--- config.mk ---
export PLATFORM = ihp-sg13g2
export DESIGN_NAME = decode_stage
export DESIGN_NICKNAME = d
export VERILOG_FILES = /design/src/rtl/constants_pkg.sv /design/src/rtl/decode_stage_imm_gen.sv /design/src/rtl/decode_stage.sv
export SDC_FILE = /design/constraint.sdc
export NUM_CORES = 1
export LEC_CHECK = 0
export BUFFER_PORTS_ARGS = -buffer_cell sg13g2_buf_2
export CAP_MARGIN = 20
export CORE_ASPECT_RATIO = 1.2
export CORE_UTILIZATION = 55
export CTS_BUF_LIST = sg13g2_buf_2
export DETAILED_ROUTE_END_ITERATION = 8
export PLACE_DENSITY = 0.84
export SLEW_MARGIN = 20
export SYNTH_ARGS = -nofsm -noshare
export SYNTH_HDL_FRONTEND = slang
export SYNTH_SLANG_ARGS = --single-unit
--- constraint.sdc ---
create_clock -name clk_i -period 2.3 [get_ports clk_i]
set_clock_uncertainty 0.15 [all_clocks]
set_input_delay 0.46 -clock clk_i [delete_from_list [all_inputs] [get_ports clk_i]]
set_output_delay 0.46 -clock clk_i [all_outputs]
set_load 0.01 [all_outputs]
--- src/rtl/constants_pkg.sv ---
// Shared decode constants: ALU operation select, RV32I opcodes,
// immediate formats and the decode-to-execute bundle.
package constants;

  typedef enum logic [3:0] {
    ALU_PASS = 4'd0,
    ALU_ADD  = 4'd1,
    ALU_SUB  = 4'd2,
    ALU_SLL  = 4'd3,
    ALU_SLT  = 4'd4,
    ALU_SLTU = 4'd5,
    ALU_XOR  = 4'd6,
    ALU_SRL  = 4'd7,
    ALU_SRA  = 4'd8,
    ALU_OR   = 4'd9,
    ALU_AND  = 4'd10,
    ALU_EQ   = 4'd11,
    ALU_NE   = 4'd12,
    ALU_SGE  = 4'd13,
    ALU_SGEU = 4'd14
  } alu_op_e;

  localparam logic [6:0] OPC_OP     = 7'b0110011;
  localparam logic [6:0] OPC_OP_IMM = 7'b0010011;
  localparam logic [6:0] OPC_LUI    = 7'b0110111;
  localparam logic [6:0] OPC_AUIPC  = 7'b0010111;
  localparam logic [6:0] OPC_LOAD   = 7'b0000011;
  localparam logic [6:0] OPC_STORE  = 7'b0100011;
  localparam logic [6:0] OPC_BRANCH = 7'b1100011;
  localparam logic [6:0] OPC_JAL    = 7'b1101111;
  localparam logic [6:0] OPC_JALR   = 7'b1100111;

  localparam logic [6:0] F7_ZERO = 7'b0000000;
  localparam logic [6:0] F7_ALT  = 7'b0100000;

  typedef enum logic [2:0] {
    IMM_I = 3'd0,
    IMM_S = 3'd1,
    IMM_B = 3'd2,
    IMM_U = 3'd3,
    IMM_J = 3'd4
  } imm_type_e;

  typedef struct packed {
    alu_op_e     alu_op;
    logic [31:0] oper1;
    logic [31:0] oper2;
    logic [31:0] store_data;
    logic [31:0] imm;
    logic [31:0] pc;
    logic [4:0]  rd;
    logic        rd_we;
    logic        is_branch;
    logic        is_jump;
    logic        is_load;
    logic        is_store;
    logic        illegal;
  } id_ex_t;

endpackage

--- src/rtl/decode_stage_imm_gen.sv ---
// Immediate generator: sign-extends the I/S/B/U/J field of an instruction.
// Ports: i_instr (bits 31:7), i_type (format) -> o_imm (32-bit immediate).
module imm_gen
  import constants::*;
(
  input  logic [31:7] i_instr,
  input  imm_type_e   i_type,
  output logic [31:0] o_imm
);

  logic w_s;

  assign w_s = i_instr[31];

  always_comb begin
    o_imm = '0;
    unique case (i_type)
      IMM_I: o_imm = {{20{w_s}}, i_instr[31:20]};
      IMM_S: o_imm = {{20{w_s}}, i_instr[31:25],
                      i_instr[11:7]};
      IMM_B: o_imm = {{19{w_s}}, w_s, i_instr[7],
                      i_instr[30:25], i_instr[11:8],
                      1'b0};
      IMM_U: o_imm = {i_instr[31:12], 12'b0};
      IMM_J: o_imm = {{11{w_s}}, w_s, i_instr[19:12],
                      i_instr[20], i_instr[30:21],
                      1'b0};
      default: o_imm = '0;
    endcase
  end

endmodule

--- src/rtl/decode_stage.sv ---
// RV32I decode stage: decodes fetch output into ALU op, operands and
// writeback/branch control, held in one skid-free output register.
// Ports: clk_i/rst_i (sync active-high), flush_i, fetch handshake
// (in_valid_i/in_ready_o, instr_i, pc_i), register-file read
// (rs*_addr_o, rs*_data_i), execute handshake (out_valid_o/out_ready_i)
// and the registered decode outputs.
module decode_stage
  import constants::*;
#(
  parameter int XLEN = 32
) (
  input  logic            clk_i,
  input  logic            rst_i,
  input  logic            flush_i,
  input  logic            in_valid_i,
  output logic            in_ready_o,
  input  logic [31:0]     instr_i,
  input  logic [XLEN-1:0] pc_i,
  output logic [4:0]      rs1_addr_o,
  output logic [4:0]      rs2_addr_o,
  input  logic [XLEN-1:0] rs1_data_i,
  input  logic [XLEN-1:0] rs2_data_i,
  output logic            out_valid_o,
  input  logic            out_ready_i,
  output alu_op_e         alu_op_o,
  output logic [XLEN-1:0] oper1_o,
  output logic [XLEN-1:0] oper2_o,
  output logic [XLEN-1:0] store_data_o,
  output logic [XLEN-1:0] imm_o,
  output logic [XLEN-1:0] pc_o,
  output logic [4:0]      rd_o,
  output logic            rd_we_o,
  output logic            is_branch_o,
  output logic            is_jump_o,
  output logic            is_load_o,
  output logic            is_store_o,
  output logic            illegal_o
);

  logic [6:0]  w_opc;
  logic [2:0]  w_f3;
  logic [6:0]  w_f7;
  logic [31:0] w_pc4;
  logic [31:0] w_imm;
  logic [31:0] w_shamt;
  imm_type_e   w_imm_type;
  id_ex_t      w_dec;
  logic        w_ill;
  logic        w_wr;
  logic        w_load;

  id_ex_t      r_q;
  logic        r_valid;

  assign w_opc   = instr_i[6:0];
  assign w_f3    = instr_i[14:12];
  assign w_f7    = instr_i[31:25];
  assign w_pc4   = pc_i + 32'd4;
  assign w_shamt = {27'b0, instr_i[24:20]};

  assign rs1_addr_o = instr_i[19:15];
  assign rs2_addr_o = instr_i[24:20];

  always_comb begin
    w_imm_type = IMM_I;
    case (w_opc)
      OPC_STORE:  w_imm_type = IMM_S;
      OPC_BRANCH: w_imm_type = IMM_B;
      OPC_LUI:    w_imm_type = IMM_U;
      OPC_AUIPC:  w_imm_type = IMM_U;
      OPC_JAL:    w_imm_type = IMM_J;
      default:    w_imm_type = IMM_I;
    endcase
  end

  imm_gen u_imm_gen (
    .i_instr (instr_i[31:7]),
    .i_type  (w_imm_type),
    .o_imm   (w_imm)
  );

  always_comb begin
    w_dec            = '0;
    w_dec.alu_op     = ALU_PASS;
    w_dec.pc         = pc_i;
    w_dec.rd         = instr_i[11:7];
    w_dec.store_data = rs2_data_i;
    w_ill            = 1'b0;
    w_wr             = 1'b0;

    case (w_opc)
      OPC_OP: begin
        w_dec.oper1 = rs1_data_i;
        w_dec.oper2 = rs2_data_i;
        w_wr        = 1'b1;
        case ({w_f7, w_f3})
          {F7_ZERO, 3'b000}: w_dec.alu_op = ALU_ADD;
          {F7_ALT,  3'b000}: w_dec.alu_op = ALU_SUB;
          {F7_ZERO, 3'b001}: w_dec.alu_op = ALU_SLL;
          {F7_ZERO, 3'b010}: w_dec.alu_op = ALU_SLT;
          {F7_ZERO, 3'b011}: w_dec.alu_op = ALU_SLTU;
          {F7_ZERO, 3'b100}: w_dec.alu_op = ALU_XOR;
          {F7_ZERO, 3'b101}: w_dec.alu_op = ALU_SRL;
          {F7_ALT,  3'b101}: w_dec.alu_op = ALU_SRA;
          {F7_ZERO, 3'b110}: w_dec.alu_op = ALU_OR;
          {F7_ZERO, 3'b111}: w_dec.alu_op = ALU_AND;
          default:           w_ill        = 1'b1;
        endcase
      end

      OPC_OP_IMM: begin
        w_dec.oper1 = rs1_data_i;
        w_dec.oper2 = w_imm;
        w_dec.imm   = w_imm;
        w_wr        = 1'b1;
        unique case (w_f3)
          3'b000: w_dec.alu_op = ALU_ADD;
          3'b010: w_dec.alu_op = ALU_SLT;
          3'b011: w_dec.alu_op = ALU_SLTU;
          3'b100: w_dec.alu_op = ALU_XOR;
          3'b110: w_dec.alu_op = ALU_OR;
          3'b111: w_dec.alu_op = ALU_AND;
          3'b001: begin
            // shifts take only the 5-bit shamt, not funct7
            w_dec.oper2 = w_shamt;
            if (w_f7 == F7_ZERO) w_dec.alu_op = ALU_SLL;
            else                 w_ill        = 1'b1;
          end
          3'b101: begin
            w_dec.oper2 = w_shamt;
            if (w_f7 == F7_ZERO)     w_dec.alu_op = ALU_SRL;
            else if (w_f7 == F7_ALT) w_dec.alu_op = ALU_SRA;
            else                     w_ill        = 1'b1;
          end
          default: w_ill = 1'b1;
        endcase
      end

      OPC_LUI: begin
        w_dec.oper1 = w_imm;
        w_dec.imm   = w_imm;
        w_wr        = 1'b1;
      end

      OPC_AUIPC: begin
        w_dec.alu_op = ALU_ADD;
        w_dec.oper1  = pc_i;
        w_dec.oper2  = w_imm;
        w_dec.imm    = w_imm;
        w_wr         = 1'b1;
      end

      OPC_LOAD: begin
        w_dec.alu_op  = ALU_ADD;
        w_dec.oper1   = rs1_data_i;
        w_dec.oper2   = w_imm;
        w_dec.imm     = w_imm;
        w_dec.is_load = 1'b1;
        w_wr          = 1'b1;
      end

      OPC_STORE: begin
        w_dec.alu_op   = ALU_ADD;
        w_dec.oper1    = rs1_data_i;
        w_dec.oper2    = w_imm;
        w_dec.imm      = w_imm;
        w_dec.is_store = 1'b1;
      end

      OPC_BRANCH: begin
        w_dec.oper1     = rs1_data_i;
        w_dec.oper2     = rs2_data_i;
        w_dec.imm       = w_imm;
        w_dec.is_branch = 1'b1;
        unique case (w_f3)
          3'b000:  w_dec.alu_op = ALU_EQ;
          3'b001:  w_dec.alu_op = ALU_NE;
          3'b100:  w_dec.alu_op = ALU_SLT;
          3'b101:  w_dec.alu_op = ALU_SGE;
          3'b110:  w_dec.alu_op = ALU_SLTU;
          3'b111:  w_dec.alu_op = ALU_SGEU;
          default: w_ill        = 1'b1;
        endcase
      end

      OPC_JAL: begin
        w_dec.oper1   = w_pc4;
        w_dec.imm     = w_imm;
        w_dec.is_jump = 1'b1;
        w_wr          = 1'b1;
      end

      OPC_JALR: begin
        // execute computes the target from rs1 + imm
        w_dec.oper1      = w_pc4;
        w_dec.imm        = w_imm;
        w_dec.store_data = rs1_data_i;
        w_dec.is_jump    = 1'b1;
        w_wr             = 1'b1;
        if (w_f3 != 3'b000) w_ill = 1'b1;
      end

      default: w_ill = 1'b1;
    endcase

    if (w_ill) begin
      w_dec.alu_op    = ALU_PASS;
      w_dec.oper1     = '0;
      w_dec.oper2     = '0;
      w_dec.imm       = '0;
      w_dec.is_branch = 1'b0;
      w_dec.is_jump   = 1'b0;
      w_dec.is_load   = 1'b0;
      w_dec.is_store  = 1'b0;
      w_dec.illegal   = 1'b1;
      w_dec.rd_we     = 1'b0;
    end else begin
      w_dec.rd_we = w_wr && (w_dec.rd != 5'd0);
    end
  end

  assign in_ready_o = !r_valid || out_ready_i;
  assign w_load     = in_valid_i && in_ready_o;

  always_ff @(posedge clk_i) begin
    if (rst_i) begin
      r_valid        <= 1'b0;
      r_q            <= '0;
      r_q.alu_op     <= ALU_PASS;
    end else if (flush_i) begin
      r_valid <= 1'b0;
    end else if (w_load) begin
      r_valid <= 1'b1;
      r_q     <= w_dec;
    end else if (out_ready_i) begin
      r_valid <= 1'b0;
    end
  end

  assign out_valid_o  = r_valid;
  assign alu_op_o     = r_q.alu_op;
  assign oper1_o      = r_q.oper1;
  assign oper2_o      = r_q.oper2;
  assign store_data_o = r_q.store_data;
  assign imm_o        = r_q.imm;
  assign pc_o         = r_q.pc;
  assign rd_o         = r_q.rd;
  assign rd_we_o      = r_q.rd_we;
  assign is_branch_o  = r_q.is_branch;
  assign is_jump_o    = r_q.is_jump;
  assign is_load_o    = r_q.is_load;
  assign is_store_o   = r_q.is_store;
  assign illegal_o    = r_q.illegal;

endmodule

Word level (Yosys, flattened, before mapping)
Cells that the tools add are included.
{"block": "totals", "ff_bits": 176, "output_inout_bits": 187, "elab_cells": 103}
{"block": "op_classes", "addsub": 1, "n_eq_ne": 30, "n_mux": 33, "n_bitwise": 1, "reduce_logical": 24}
{"op": "32-bit one-hot mux with 5 select lines", "count": 1}
{"op": "32-bit 2-to-1 mux", "count": 4}
{"op": "32-bit one-hot mux with 4 select lines", "count": 1}
{"op": "32-bit one-hot mux with 3 select lines", "count": 1}
{"op": "68-bit 2-to-1 mux", "count": 1}
{"op": "10-bit by 3-bit equality test with 1-bit output, second input constant", "count": 4}
{"op": "4-bit one-hot mux with 10 select lines", "count": 1}
{"op": "32-bit by 3-bit adder with 32-bit output, second input constant", "count": 1}
{"op": "4-bit one-hot mux with 8 select lines", "count": 1}
{"op": "7-bit by 6-bit equality test with 1-bit output, second input constant", "count": 4}
{"op": "4-bit one-hot mux with 6 select lines", "count": 1}
{"op": "7-bit equality test, second input constant", "count": 3}
{"op": "10-bit by 2-bit equality test with 1-bit output, second input constant", "count": 2}
{"op": "10-bit by 9-bit equality test with 1-bit output, second input constant", "count": 2}
{"op": "4-bit one-hot mux with 4 select lines", "count": 1}
{"op": "3-bit equality test, second input constant", "count": 5}
{"op": "7-bit by 5-bit equality test with 1-bit output, second input constant", "count": 2}
{"op": "1-bit 2-to-1 mux", "count": 14}
{"op": "3-bit by 2-bit equality test with 1-bit output, second input constant", "count": 4}
{"op": "3-bit one-hot mux with 4 select lines", "count": 1}
{"op": "10-bit by 1-bit equality test with 1-bit output, second input constant", "count": 1}
{"op": "10-bit zero test", "count": 1}
{"op": "10-bit OR reduction", "count": 1}
{"op": "2-bit OR reduction", "count": 5}
{"op": "other kinds (22)", "count": 27}

Depth between registers and ports, before layout
Gate-level depths: netlist of run 1.
{"block": "depth", "ltp_word": 8, "depth_mapped": 10, "ltp_nobuf": 7}

Modules after synthesis
Synthesis of run 1 repeated with hierarchy kept, for this count alone.
{"block": "unflattened", "cells_unflattened": 1286, "hier_area_um2": 19008.9}
{"mod": "decode_stage", "n_inst": 1, "cells_each": 1197, "area_per_inst_um2": 18043.7}
{"mod": "imm_gen", "n_inst": 1, "cells_each": 89, "area_per_inst_um2": 965.3}

Least setup slack after synthesis of run 1
No wires, ideal clock.
{"block": "synth_timing", "path_type": "input to register", "startpoint": "input port pc_i[4]", "endpoint": "register r_q (netlist bit oper1_o[23])", "t_arrival_ps": 1533, "t_required_ps": 2031, "slack_ps": 498, "path_stages": 9, "cell_sequence": "buf_2 > nand4_1 > buf_4 > or2_1 > buf_2 > nor4_1 > nand3_1 > xnor2_1 > a21o_1"}
{"block": "synth_between", "elab_chain_len": 3}
{"item": "from (decl)", "line": "decode_stage.sv:18", "rtl": "input logic [XLEN-1:0] pc_i,"}
{"item": "32-bit by 3-bit adder with 32-bit output", "line": "decode_stage.sv:58", "rtl": "assign w_pc4 = pc_i + 32'd4;"}
{"item": "32-bit one-hot mux with 4 select lines", "line": "decode_stage.sv:91", "rtl": "case (w_opc)"}
{"item": "68-bit 2-to-1 mux", "line": "decode_stage.sv:206", "rtl": "if (w_ill) begin"}
{"item": "to (signal assigned)", "line": "decode_stage.sv:234", "rtl": "r_q <= w_dec;"}
{"item": "to (decl)", "line": "decode_stage.sv:52", "rtl": "id_ex_t r_q;"}
No other way between the ends.
A chain may end at the register's enable or synchronous reset.

Final worst setup path of run 1
{"block": "layout_timing", "startpoint": "input port flush_i", "endpoint": "register r_q (netlist bit imm_o[24])"}
{"block": "layout_between", "elab_chain_len": 2}
{"item": "from (decl)", "line": "decode_stage.sv:14", "rtl": "input logic flush_i,"}
{"item": "1-bit inverter (no source line)"}
{"item": "2-bit AND reduction (no source line)"}
No other way between the ends.

==> results of run 1 <==
## layer usage
metal	GRT usage [%]	up-vias
Metal1	-	5184
Metal2	38.2	5137
Metal3	23.7	734
Metal4	2.72	20
Metal5	0	-
## through the flow
stage	cells	hold WS, ps	worst slack [ps]	util, %	instance area (µm²)
6_report	1763	45.3	337	70.7	23100
2_1_floorplan	1352	137	498	-	19600
3_5_place_dp	1687	126	126	68.5	22400
4_1_cts	1753	12.6	419	70.2	22900
5_1_grt	1763	0.922	297	70.7	23100
3_3_place_gp	1687	123	210	68.5	22400
## worst min path at each step
stage | cells after the start | to | startpoint | slack, ps
global route | 3 | oper2_o[10] | rs2_data_i[10] | 0.9
CTS | 2 | store_data_o[10] | rst_i | 10
global placement | 2 | imm_o[6] | imm_o[6] | 120
finish | 3 | rd_o[2] | instr_i[9] | 50
detailed placement | 2 | imm_o[8] | imm_o[8] | 130
floorplan | 2 | imm_o[5] | imm_o[5] | 140
## flip-flops by register name, indices dropped and copies added, names as in the netlist, 4 cells and up
signal	flops
imm_o	32
oper1_o	32
oper2_o	32
pc_o	32
store_data_o	32
rd_o	5
alu_op_o	4
## cell usage in the layout, fill, tap and decap left out, types with 4 or more instances in the layout
cell type,instances
buf_2,379
nand2_1,205
dfrbpq_1,176
tiehi,176
buf_1,132
o21ai_1,110
nor2_1,87
a21oi_1,75
a22oi_1,53
nor3_1,52
mux2_1,48
a21o_1,40
inv_1,37
a221oi_1,34
nand2b_1,26
and2_1,21
nand3_1,17
xnor2_1,15
dlygate4sd3_1,11
nor2b_1,9
nand4_1,9
xor2_1,8
nor4_1,8
and4_1,7
or2_1,6
and3_1,5
nand3b_1,4
## power groups by stage
stage | registers (mW) | clock network [mW] | logic, mW
after floorplan | 4.30 | 0 | 0.308
after global placement | 4.29 | 0 | 0.600
after detailed placement | 4.29 | 0 | 0.606
after CTS | 4.21 | 1.21 | 0.610
after global routing | 4.20 | 1.34 | 0.691
final | 4.21 | 1.23 | 0.641
## cells by family (layout without fill, tap and decap cells)
group           after synthesis  count (layout)  share of synthesized area [%]
mux                          48              48                           4.74
other cells                   1             176                         0.0395
simple gates                465             465                           21.0
xor+xnor                     23              23                           1.82
flops                       176             176                           47.0
buf+inv                     152             563                           7.73
compound gates              312             312                           17.7
## worst min-delay path: cells and delay by family
| family | cells | cell delay, ps |
|---|---|---|
| buf+inv | 1 | 90 |
| compound gates | 1 | 50 |
| simple gates | 1 | 40 |
## repair_timing
item	4_1_cts	5_1_grt
hold buffers	1	10
resized for setup	0	0
endpoints found under the hold margin	1	10
## layout make-up
type | count | area share, %
Clock inverter | 16 | 0.377
Timing Repair Buffer | 477 | 18.3
Multi-Input combinational cell | 848 | 36.0
Sequential cell | 176 | 37.4
Tie cell | 176 | 5.53
Clock buffer | 49 | 1.93
Inverter | 21 | 0.495
==> results.txt, run 1 <==
----------------------------------------------------
[Cells and area]
  Fraction of layout instances using a drive strength above 1 ... 22.1%
  Number of nets in the layout ... 1882
  Sequential cell area ... 8620 µm²
  Layout overhead on the synthesized area ... 25.7%
  Area taken by multi-input logic gates ... 8320 µm²
  Inserted Diodes ... 0
  Final-layout fill cell count ... 1616

[Worst hold path]
  Class of the worst hold path ... input pin to register

[CTS]
  Clock-pin slew on the worst setup and hold paths ... 70 ps
  Number of H-tree branching levels ... 5
  Sink Count ... 176
  Num CTS Buffers ... 49
  Max Buffers Root-to-Sink ... 3
  Buffer cell driving the clock tree root ... buf_2
  Worst skew pair latency ... 480 ps
  CTS tree ... built
  Postcts setup bufs ... 0

[Die]
  Initial Utilization ... 56.3%
  Number of tap instances ... 0
  Site row count ... 52
  Die W ... 202 µm
  Top Ports ... 320
  Die Y-Extent ... 235 µm
  Core area ... 32600 µm²
  Die area ... 47500 µm²

[GRT]
  Total congestion overflow after global routing ... 0
  Antenna violations before repair ... 0
  Maximum number of pins on one net before global-route repair ... 17
  Wire length of the first global-routing pass ... 82000 µm
  Global-route total usage across every layer ... 15.7%
  Number of global-route vias before repair ... 10700

[Timing]
  RSZ-0062 raised after global routing ... false
  Final count of pins violating max slew ... 0
  Final worst path period share ... 85.4%
  Period minus WS final ... 1960 ps
  Remaining max-slew budget at the tightest pin ... 76.2%
  Final hold violations ... 0
  Number of failing setup endpoints in the final timing report ... 0
  Max-fanout violation count ... 1
  Worst-Margin Slew ... 597 ps
  Post-Route Setup TNS ... 0 ps
  Max frequency ... 509 MHz

[Worst setup path]
  Cell Chain, Critical Path ... dlygate4sd3_1 -> buf_2 -> nand3b_1 -> a221oi_1 -> nand4_1 -> buf_2 -> buf_2 -> buf_1 -> o21ai_1
  Type of the setup path with the least slack ... input pin to register
  Crit path buf inv count ... 5
  Reg2Reg Setup Slack ... 420 ps
  Worst R2R Start ... out_valid_o
  Most common cell on crit path ... buf_2
  Delay of the slowest cell on the worst path ... 360 ps
  Crit path from ... flush_i
  Worst path arrival time ... 2140 ps
  Terminus of the critical flop-to-flop path ... imm_o[24]
  Kind of cell adding the most delay to the critical path ... buffers and inverters
  Element type at the critical path start ... input pin
  Max FO, Critical Path ... 8
  End point of the critical path ... imm_o[24]
  Worst endpoint required time ... 2470 ps
  Depth of the worst register-to-register path ... 9
  CP max-delay cell ... dlygate4sd3_1
  Critical Path Stages ... 9
  Element type at the critical path end ... register

[Placement]
  Placed wire-length estimate after detailed placement ... 47800 µm
  Port Buf Inserts ... 319
  Gp weighted congestion ... 0.612

[Yosys]
  Top-area cell type share of the netlist area ... 47.0%
  Mapped cell area ... 18400 µm²
  Sequential share of the synthesized area ... 47.0%
  Top FF cell, synth ... dfrbpq_1
  Count of yosys warnings during synthesis ... 1
  Average cell area after synthesis ... 15.6 µm²
  Cells after synthesis ... 1177
  Most common cell in the netlist ... nand2_1
  List of most frequent post-synthesis cells ... nand2_1, dfrbpq_1, o21ai_1, nor2_1, buf_1
  Cell types with the largest area share after synthesis ... dfrbpq_1, nand2_1, o21ai_1
  Library cell with the largest summed area after synthesis ... dfrbpq_1
  FF+latch count, synth ... 176
  Synth unique cells ... 33

[Pwr]
  Static power due to leakage ... 712 nW
  Cell Pwr Density ... 263 nW/µm²
  Switching part of the total ... 19.9%
  Combinational share of power ... 10.5%
  Clock Power Share ... 20.2%
  Internal power ... 4.87 mW
  Switching power of the nets ... 1.21 mW
  Largest voltage drop on the vdd net ... 7180 µV
  Total power of the final layout ... 6.08 mW
  Share of power burned in registers ... 69.2%

[Route]
  Detailed Route WL ... 57700 µm
  Drt drc ... 0
  Uppermost layer routed ... Metal5
  Length of routed wiring on Metal2 ... 26600 µm
  Iter 0 DRT Violations ... 1059
  Metal3 layer wire length in the routed design ... 24900 µm
  Via count ... 11100
  Average routed wire per standard cell ... 32.7 µm
  Routed Antenna Nets ... 0
  Routed length on Metal4 ... 6020 µm
  First-pass iteration count of the detailed router ... 5
  Via/cell ratio ... 6.28

[Run status]
  Result of the run ... complete, but fails checks
  Failing checks ... fanout limit

[Flow run]
  Maxcap violations ... 0

----------------------------------------------------
Power figures use the tool's default switching activity.
==> inputs of run 2 (changes only) <==
Settings changed: ABC_AREA set to 1, CORE_ASPECT_RATIO 1.2 to not set, CORE_UTILIZATION 55 to 54.
==> results.txt, run 2 <==
----------------------------------------------------
[Run status]
  Result of the run ... complete, but fails checks
  Failing checks ... fanout limit

[GRT]
  Antenna violations before repair ... 0 (unchanged)
  Total congestion overflow after global routing ... 0 (unchanged)
  Wire length of the first global-routing pass ... 79900 µm (-2.6%)
  Number of global-route vias before repair ... 11100 (+3.8%)
  Global-route total usage across every layer ... 15.4% (-0.22 points)
  Maximum number of pins on one net before global-route repair ... 17 (unchanged)

[Die]
  Die Y-Extent ... 214 µm (-8.8%)
  Die area ... 46000 µm² (-3.1%)
  Initial Utilization ... 54.7% (-1.6 points)
  Top Ports ... 320 (unchanged)
  Number of tap instances ... 0 (unchanged)
  Core area ... 31800 µm² (-2.6%)
  Site row count ... 47 (-9.6%)
  Die W ... 214 µm (+6.3%)

[Worst setup path]
  End point of the critical path ... oper1_o[30]
  Reg2Reg Setup Slack ... 700 ps (+280 ps)
  Max FO, Critical Path ... 3 (-5)
  Worst R2R Start ... out_valid_o
  Worst endpoint required time ... 2490 ps (+20 ps)
  Crit path from ... pc_i[3]
  Type of the setup path with the least slack ... input pin to register
  Terminus of the critical flop-to-flop path ... pc_o[1]
  Element type at the critical path end ... register
  Depth of the worst register-to-register path ... 8 (-1)
  Worst path arrival time ... 2410 ps (+270 ps)
  Element type at the critical path start ... input pin

[Timing]
  Setup ws final ... 81.1 ps (-256 ps)
  Final hold violations ... 0 (unchanged)
  Number of failing setup endpoints in the final timing report ... 0 (unchanged)
  Remaining max-slew budget at the tightest pin ... 88.8% (+13 points)
  Final count of pins violating max slew ... 0 (unchanged)
  Period minus WS final ... 2220 ps (+256 ps)
  Max frequency ... 451 MHz (-12%)
  Max-fanout violation count ... 1 (unchanged)
  Worst hold slack ... 41.3 ps (-3.94 ps)
  Worst-Margin Slew ... 282 ps (-315 ps)
  Final worst path period share ... 96.5% (+11 points)

[Yosys]
  Library cell with the largest summed area after synthesis ... dfrbpq_1
  Mapped cell area ... 17400 µm² (-5.3%)
  Count of yosys warnings during synthesis ... 1 (unchanged)
  FF+latch count, synth ... 176 (unchanged)
  Top-area cell type share of the netlist area ... 49.6% (+2.6 points)
  List of most frequent post-synthesis cells ... a21oi_1, nand2_1, dfrbpq_1, inv_1, o21ai_1
  Top FF cell, synth ... dfrbpq_1
  Sequential share of the synthesized area ... 49.6% (+2.6 points)
  Cells after synthesis ... 1225 (+4.1%)
  Average cell area after synthesis ... 14.2 µm² (-9.0%)
  Cell types with the largest area share after synthesis ... dfrbpq_1, a21oi_1, nand2_1
  Synth unique cells ... 26 (-21%)

[CTS]
  Sink Count ... 176 (unchanged)
  Buffer cell driving the clock tree root ... buf_2
  Num CTS Buffers ... 49 (unchanged)
  CTS tree ... built
  Max Buffers Root-to-Sink ... 3 (unchanged)
  Clock-pin slew on the worst setup and hold paths ... 70 ps (about the same)
  Number of H-tree branching levels ... 5 (unchanged)
  Worst skew pair latency ... 450 ps (-30 ps)

[Route]
  Via count ... 11400 (+2.6%)
  First-pass iteration count of the detailed router ... 5 (unchanged)
  Via/cell ratio ... 5.92 (-5.8%)
  Average routed wire per standard cell ... 28.9 µm (-12%)
  Drt drc ... 0 (unchanged)
  Routed Antenna Nets ... 0 (unchanged)
  Iter 0 DRT Violations ... 925 (-13%)
  Detailed Route WL ... 55400 µm (-3.9%)

[Cells and area]
  Number of nets in the layout ... 2039 (+8.3%)
  Layout overhead on the synthesized area ... 34.9%
  Area taken by multi-input logic gates ... 7360 µm² (-11%)
  Commonest cells after routing, fill and taps aside ... buf_2, a21oi_1, nand2_1
  Sequential cell area ... 8620 µm² (unchanged)
  Leading cell type in the layout, fill and taps excluded ... buf_2
  Fraction of layout instances using a drive strength above 1 ... 22.1% (about the same)
  Final-layout fill cell count ... 1538 (-4.8%)
  Inserted Diodes ... 0 (unchanged)

[Flow run]
  Maxcap violations ... 0 (unchanged)

[Pwr]
  Static power due to leakage ... 645 nW (-9.4%)
  Cell Pwr Density ... 258 nW/µm² (-2.1%)
  Largest voltage drop on the vdd net ... 6450 µV (-10%)
  Total power of the final layout ... 6.05 mW (-0.47%)

[Worst hold path]
  Startpoint of the worst hold path ... rs1_data_i[18]
  Class of the worst hold path ... input pin to register

[Placement]
  Placed wire-length estimate after detailed placement ... 45800 µm (-4.2%)
  Port Buf Inserts ... 319 (unchanged)
  Gp weighted congestion ... 0.607 (-0.75%)
  Pre-CTS WS ... -298 ps (-425 ps)

----------------------------------------------------
run 2: changes by cell type in the layout (fill, tap and decap cells not counted), sizes merged, moves of 13 or more:
cell,delta
nor3,-33
nand2,+17
a21oi,+148
a21o,-33
xnor2,-13
a221oi,-14
nand3,+36
mux2,-48
nor2,-19
and2,-21
buf,+75
inv,+94
run 2: through the flow:
step           setup TNS, ps  util (%)  std cells  cell area (µm²)
4_1_cts                    0      72.8       1895            23100
3_3_place_gp            -859      71.0       1828            22600
3_5_place_dp           -2890      71.0       1828            22600
2_1_floorplan           -342         -       1400            18700
5_1_grt                -14.0      73.8       1920            23500
6_report                   0      73.8       1920            23500
run 2: what timing repair did:
action,in CTS,in global routing
endpoints found under the setup margin,0,1
endpoints found under the hold margin,1,17
gates resized for setup,0,1
setup buffers,0,10
hold buffers,2,15
run 2: worst min path at each step:
stage | endpoint | depth (start not counted) | slack, ps
2_1_floorplan | pc_o[0] | 2 | 140
3_3_place_gp | rd_o[0] | 2 | 130
3_5_place_dp | pc_o[0] | 2 | 130
4_1_cts | store_data_o[6] | 3 | 10
5_1_grt | store_data_o[7] | 3 | -2
6_report | store_data_o[18] | 3 | 40
run 2: final cells by class:
type / instances / share of cell area, %
clock inverters: 16 / 0.371
repair buffers: 558 / 21.5
inverters: 115 / 2.71
clock buffers: 49 / 1.89
tie cells: 176 / 5.44
flip-flops and latches: 176 / 36.7
multi-input cells: 830 / 31.4
run 2: per-layer routing:
metal   wire, µm  part of all wire (%)  GRT usage (%)
Metal5       107                  0.19              0
Metal3     24600                    44           24.5
Metal4      4780                   8.6           1.48
Metal2     25900                    47           37.1
run 2: worst max-delay path, stage by stage:
cell and delay, ps:
buf_2 70, nand2_2 60, nor3_2 100, nand4_1 170, nor3_2 140, nand4_1 180
nor3_2 140, buf_2 120, nand4_1 150, nor3_2 120, nand4_1 140, nor3_1 130
nand3_1 130, nand2_1 60, nand2_1 60, nand2_1 40, nand2_1 60, a21oi_2 70
run 2: logic make-up after synthesis:
kind of cell	Yosys count	share of synthesized area, %
other	1	0.0417
AOI/OAI and AO/OA	416	23.1
xor gates and xnor gates	2	0.167
and+or+nand+nor	412	18.9
DFF	176	49.6
buffers and inverters	218	8.17
run 2: power breakdown:
group | total [mW] | internal (mW) | switching [mW]
clock | 1.22 | 0.444 | 0.779
combinational | 0.590 | 0.218 | 0.372
sequential | 4.24 | 4.20 | 0.0338
==> inputs of run 3 (changes only) <==
Settings changed: BUFFER_PORTS_ARGS -buffer_cell sg13g2_buf_2 to not set, CORE_UTILIZATION 54 to 64, DONT_BUFFER_PORTS set to 1.
==> results.txt, run 3 (same netlist as run 2, synthesis figures left out) <==
----------------------------------------------------
[Worst hold path]
  Class of the worst hold path ... input pin to register
  Startpoint of the worst hold path ... rs2_data_i[29]

[Die]
  Die W ... 200 µm (-6.8%)
  Site row count ... 43 (-8.5%)
  Top Ports ... 320 (unchanged)
  Die area ... 39900 µm² (-13%)
  Die Y-Extent ... 200 µm (-6.8%)
  Initial Utilization ... 65.2% (+11 points)
  Core area ... 26700 µm² (-16%)
  Number of tap instances ... 0 (unchanged)

[GRT]
  Number of global-route vias before repair ... 9814 (-11%)
  Fraction of Metal2 tracks used by global routing ... 42.5% (+5.5 points)
  Maximum number of pins on one net before global-route repair ... 97 (+80)
  GR Util Metal4 ... 1.71% (+0.23 points)
  Antenna violations before repair ... 0 (unchanged)
  Wire length of the first global-routing pass ... 76300 µm (-4.4%)
  Metal3 routing resource usage after global routing ... 26.4% (+1.9 points)
  GR peak layer ... Metal2
  Total congestion overflow after global routing ... 0 (unchanged)
  Global-route total usage across every layer ... 17.2% (+1.8 points)

[Pwr]
  Largest voltage drop on the vdd net ... 3590 µV (-44%)
  Static power due to leakage ... 444 nW (-31%)
  Cell Pwr Density ... 276 nW/µm² (+7.2%)

[Worst setup path]
  Depth of the worst register-to-register path ... 8 (unchanged)
  Cell Chain, Critical Path ... dlygate4sd3_1 -> inv_1 -> nor3_2 -> nand4_1 -> nor3_2 -> nand3_1 -> nor3_2 -> nand3_1 -> nor3_2 -> nand3_1 -> nor3_2 -> nand2b_1 -> nand3_1 -> a21oi_2
  Reg2Reg Setup Slack ... 180 ps (-520 ps)
  Type of the setup path with the least slack ... input pin to register
  Kind of cell adding the most delay to the critical path ... simple AND/OR/NAND/NOR gates
  Most common cell on crit path ... nor3_2
  Worst R2R Start ... out_valid_o
  Critical Path Stages ... 14 (-4)
  CP max-delay cell ... dlygate4sd3_1
  Element type at the critical path start ... input pin
  Delay of the slowest cell on the worst path ... 350 ps (+170 ps)
  Worst endpoint required time ... 2490 ps (about the same)
  Crit path from ... pc_i[10]
  Element type at the critical path end ... register
  Crit path buf inv count ... 2 (unchanged)
  Terminus of the critical flop-to-flop path ... store_data_o[20]
  Max FO, Critical Path ... 3 (unchanged)
  End point of the critical path ... oper1_o[31]
  Worst path arrival time ... 2430 ps (+20 ps)

[CTS]
  Buffer cell driving the clock tree root ... buf_2
  Max Buffers Root-to-Sink ... 3 (unchanged)
  Worst skew pair latency ... 450 ps (about the same)
  Number of H-tree branching levels ... 5 (unchanged)
  CTS tree ... built
  Sink Count ... 176 (unchanged)
  Num CTS Buffers ... 49 (unchanged)
  Clock-pin slew on the worst setup and hold paths ... 70 ps (about the same)

[Route]
  Via/cell ratio ... 6.72 (+14%)
  Via count ... 11200 (-1.8%)
  Iter 0 DRT Violations ... 1281 (+38%)
  First-pass iteration count of the detailed router ... 5 (unchanged)
  Routed Antenna Nets ... 0 (unchanged)
  Drt drc ... 0 (unchanged)
  Detailed Route WL ... 58700 µm (+5.9%)
  Average routed wire per standard cell ... 35.3 µm (+22%)

[Timing]
  Max-fanout violation count ... 1 (unchanged)
  Number of failing setup endpoints in the final timing report ... 0 (unchanged)
  Remaining max-slew budget at the tightest pin ... 87.1% (-1.7 points)
  Final hold violations ... 0 (unchanged)
  Final worst path period share ... 97.6% (+1.1 points)
  Final count of pins violating max slew ... 0 (unchanged)
  Period minus WS final ... 2240 ps (+25.7 ps)
  Setup ws final ... 55.5 ps (-25.7 ps)
  Worst-Margin Slew ... 324 ps (+42.1 ps)
  Max frequency ... 446 MHz (-1.1%)

[Placement]
  Placed wire-length estimate after detailed placement ... 40400 µm (-12%)
  Port Buf Inserts ... 0 (-100%)
  Gp weighted congestion ... 0.651 (+7.3%)
  Pre-CTS WS ... -417 ps (-119 ps)

[Run status]
  Result of the run ... complete, but fails checks
  Failing checks ... fanout limit

[Flow run]
  Maxcap violations ... 0 (unchanged)

[Cells and area]
  Core occupancy in the finished layout ... 81.4% (+7.6 points)
  Number of nets in the layout ... 1780 (-13%)
  Inserted Diodes ... 0 (unchanged)
  Layout overhead on the synthesized area ... 24.8%
  Fraction of layout instances using a drive strength above 1 ... 5.54% (-17 points)
  Commonest cells after routing, fill and taps aside ... a21oi_1, nand2_1, dfrbpq_1, tiehi, buf_1
  Leading cell type in the layout, fill and taps excluded ... a21oi_1

----------------------------------------------------
run 3: cell types whose count changed in the layout (fill, tap and decap cells not counted), sizes merged:
cell | previous run | this run
buf | 590 | 239
dlygate4sd3 | 17 | 109
run 3: how the worst min path moves through the flow:
| stage | endpoint | slack, ps | depth (start not counted) |
|---|---|---|---|
| floorplan | pc_o[0] | 140 | 2 |
| global route | pc_o[21] | 0.5 | 2 |
| finish | store_data_o[29] | 40 | 2 |
| detailed placement | pc_o[1] | 170 | 2 |
| CTS | store_data_o[3] | 2 | 2 |
| global placement | pc_o[1] | 160 | 2 |
run 3: stage by stage:
stage	area (µm²)	hold slack (ps)	total power, mW	cells	TNS [ps]
floorplan	18700	141	4.56	1400	-342
detailed placement	19300	166	4.65	1471	-17920
global placement	19300	161	4.63	1469	-443
finish	21700	41.8	6.00	1661	0
CTS	20900	1.99	5.85	1604	0
global route	21700	0.462	6.13	1661	-238
run 3: layout make-up:
type | count | area [µm²]
Clock buffer | 49 | 445
Clock inverter | 16 | 87.1
Fill cell | 1046 | 4970
Inverter | 115 | 637
Multi-Input combinational cell | 830 | 7360
Sequential cell | 176 | 8620
Tie cell | 176 | 1280
Timing Repair Buffer | 299 | 3290
run 3: timing repair:
item                                    in CTS  in global routing
endpoints found under the hold margin      153                 41
hold buffers                                68                 41
endpoints found under the setup margin       0                 26
resized for setup                            0                  1
setup buffers                                0                  0
run 3: worst register-to-register path: cells and delay by family (launching register included):
| kind | cells | stage delay [ps] |
|---|---|---|
| buffers and inverters | 4 | 1120 |
| DFF | 1 | 220 |
| and+or+nand+nor | 2 | 340 |
| AOI/OAI and AO/OA | 2 | 180 |
run 3: layer usage:
| layer | routed length, µm | part of all wire (%) |
|---|---|---|
| Metal2 | 26300 | 45 |
| Metal3 | 24600 | 42 |
| Metal4 | 7310 | 12 |
| Metal5 | 404 | 0.69 |
run 3: where the power goes:
group / total (mW) / switching (mW) / internal (mW)
sequential: 4.28 / 0.0750 / 4.20
clock: 1.25 / 0.804 / 0.445
combinational: 0.475 / 0.285 / 0.190
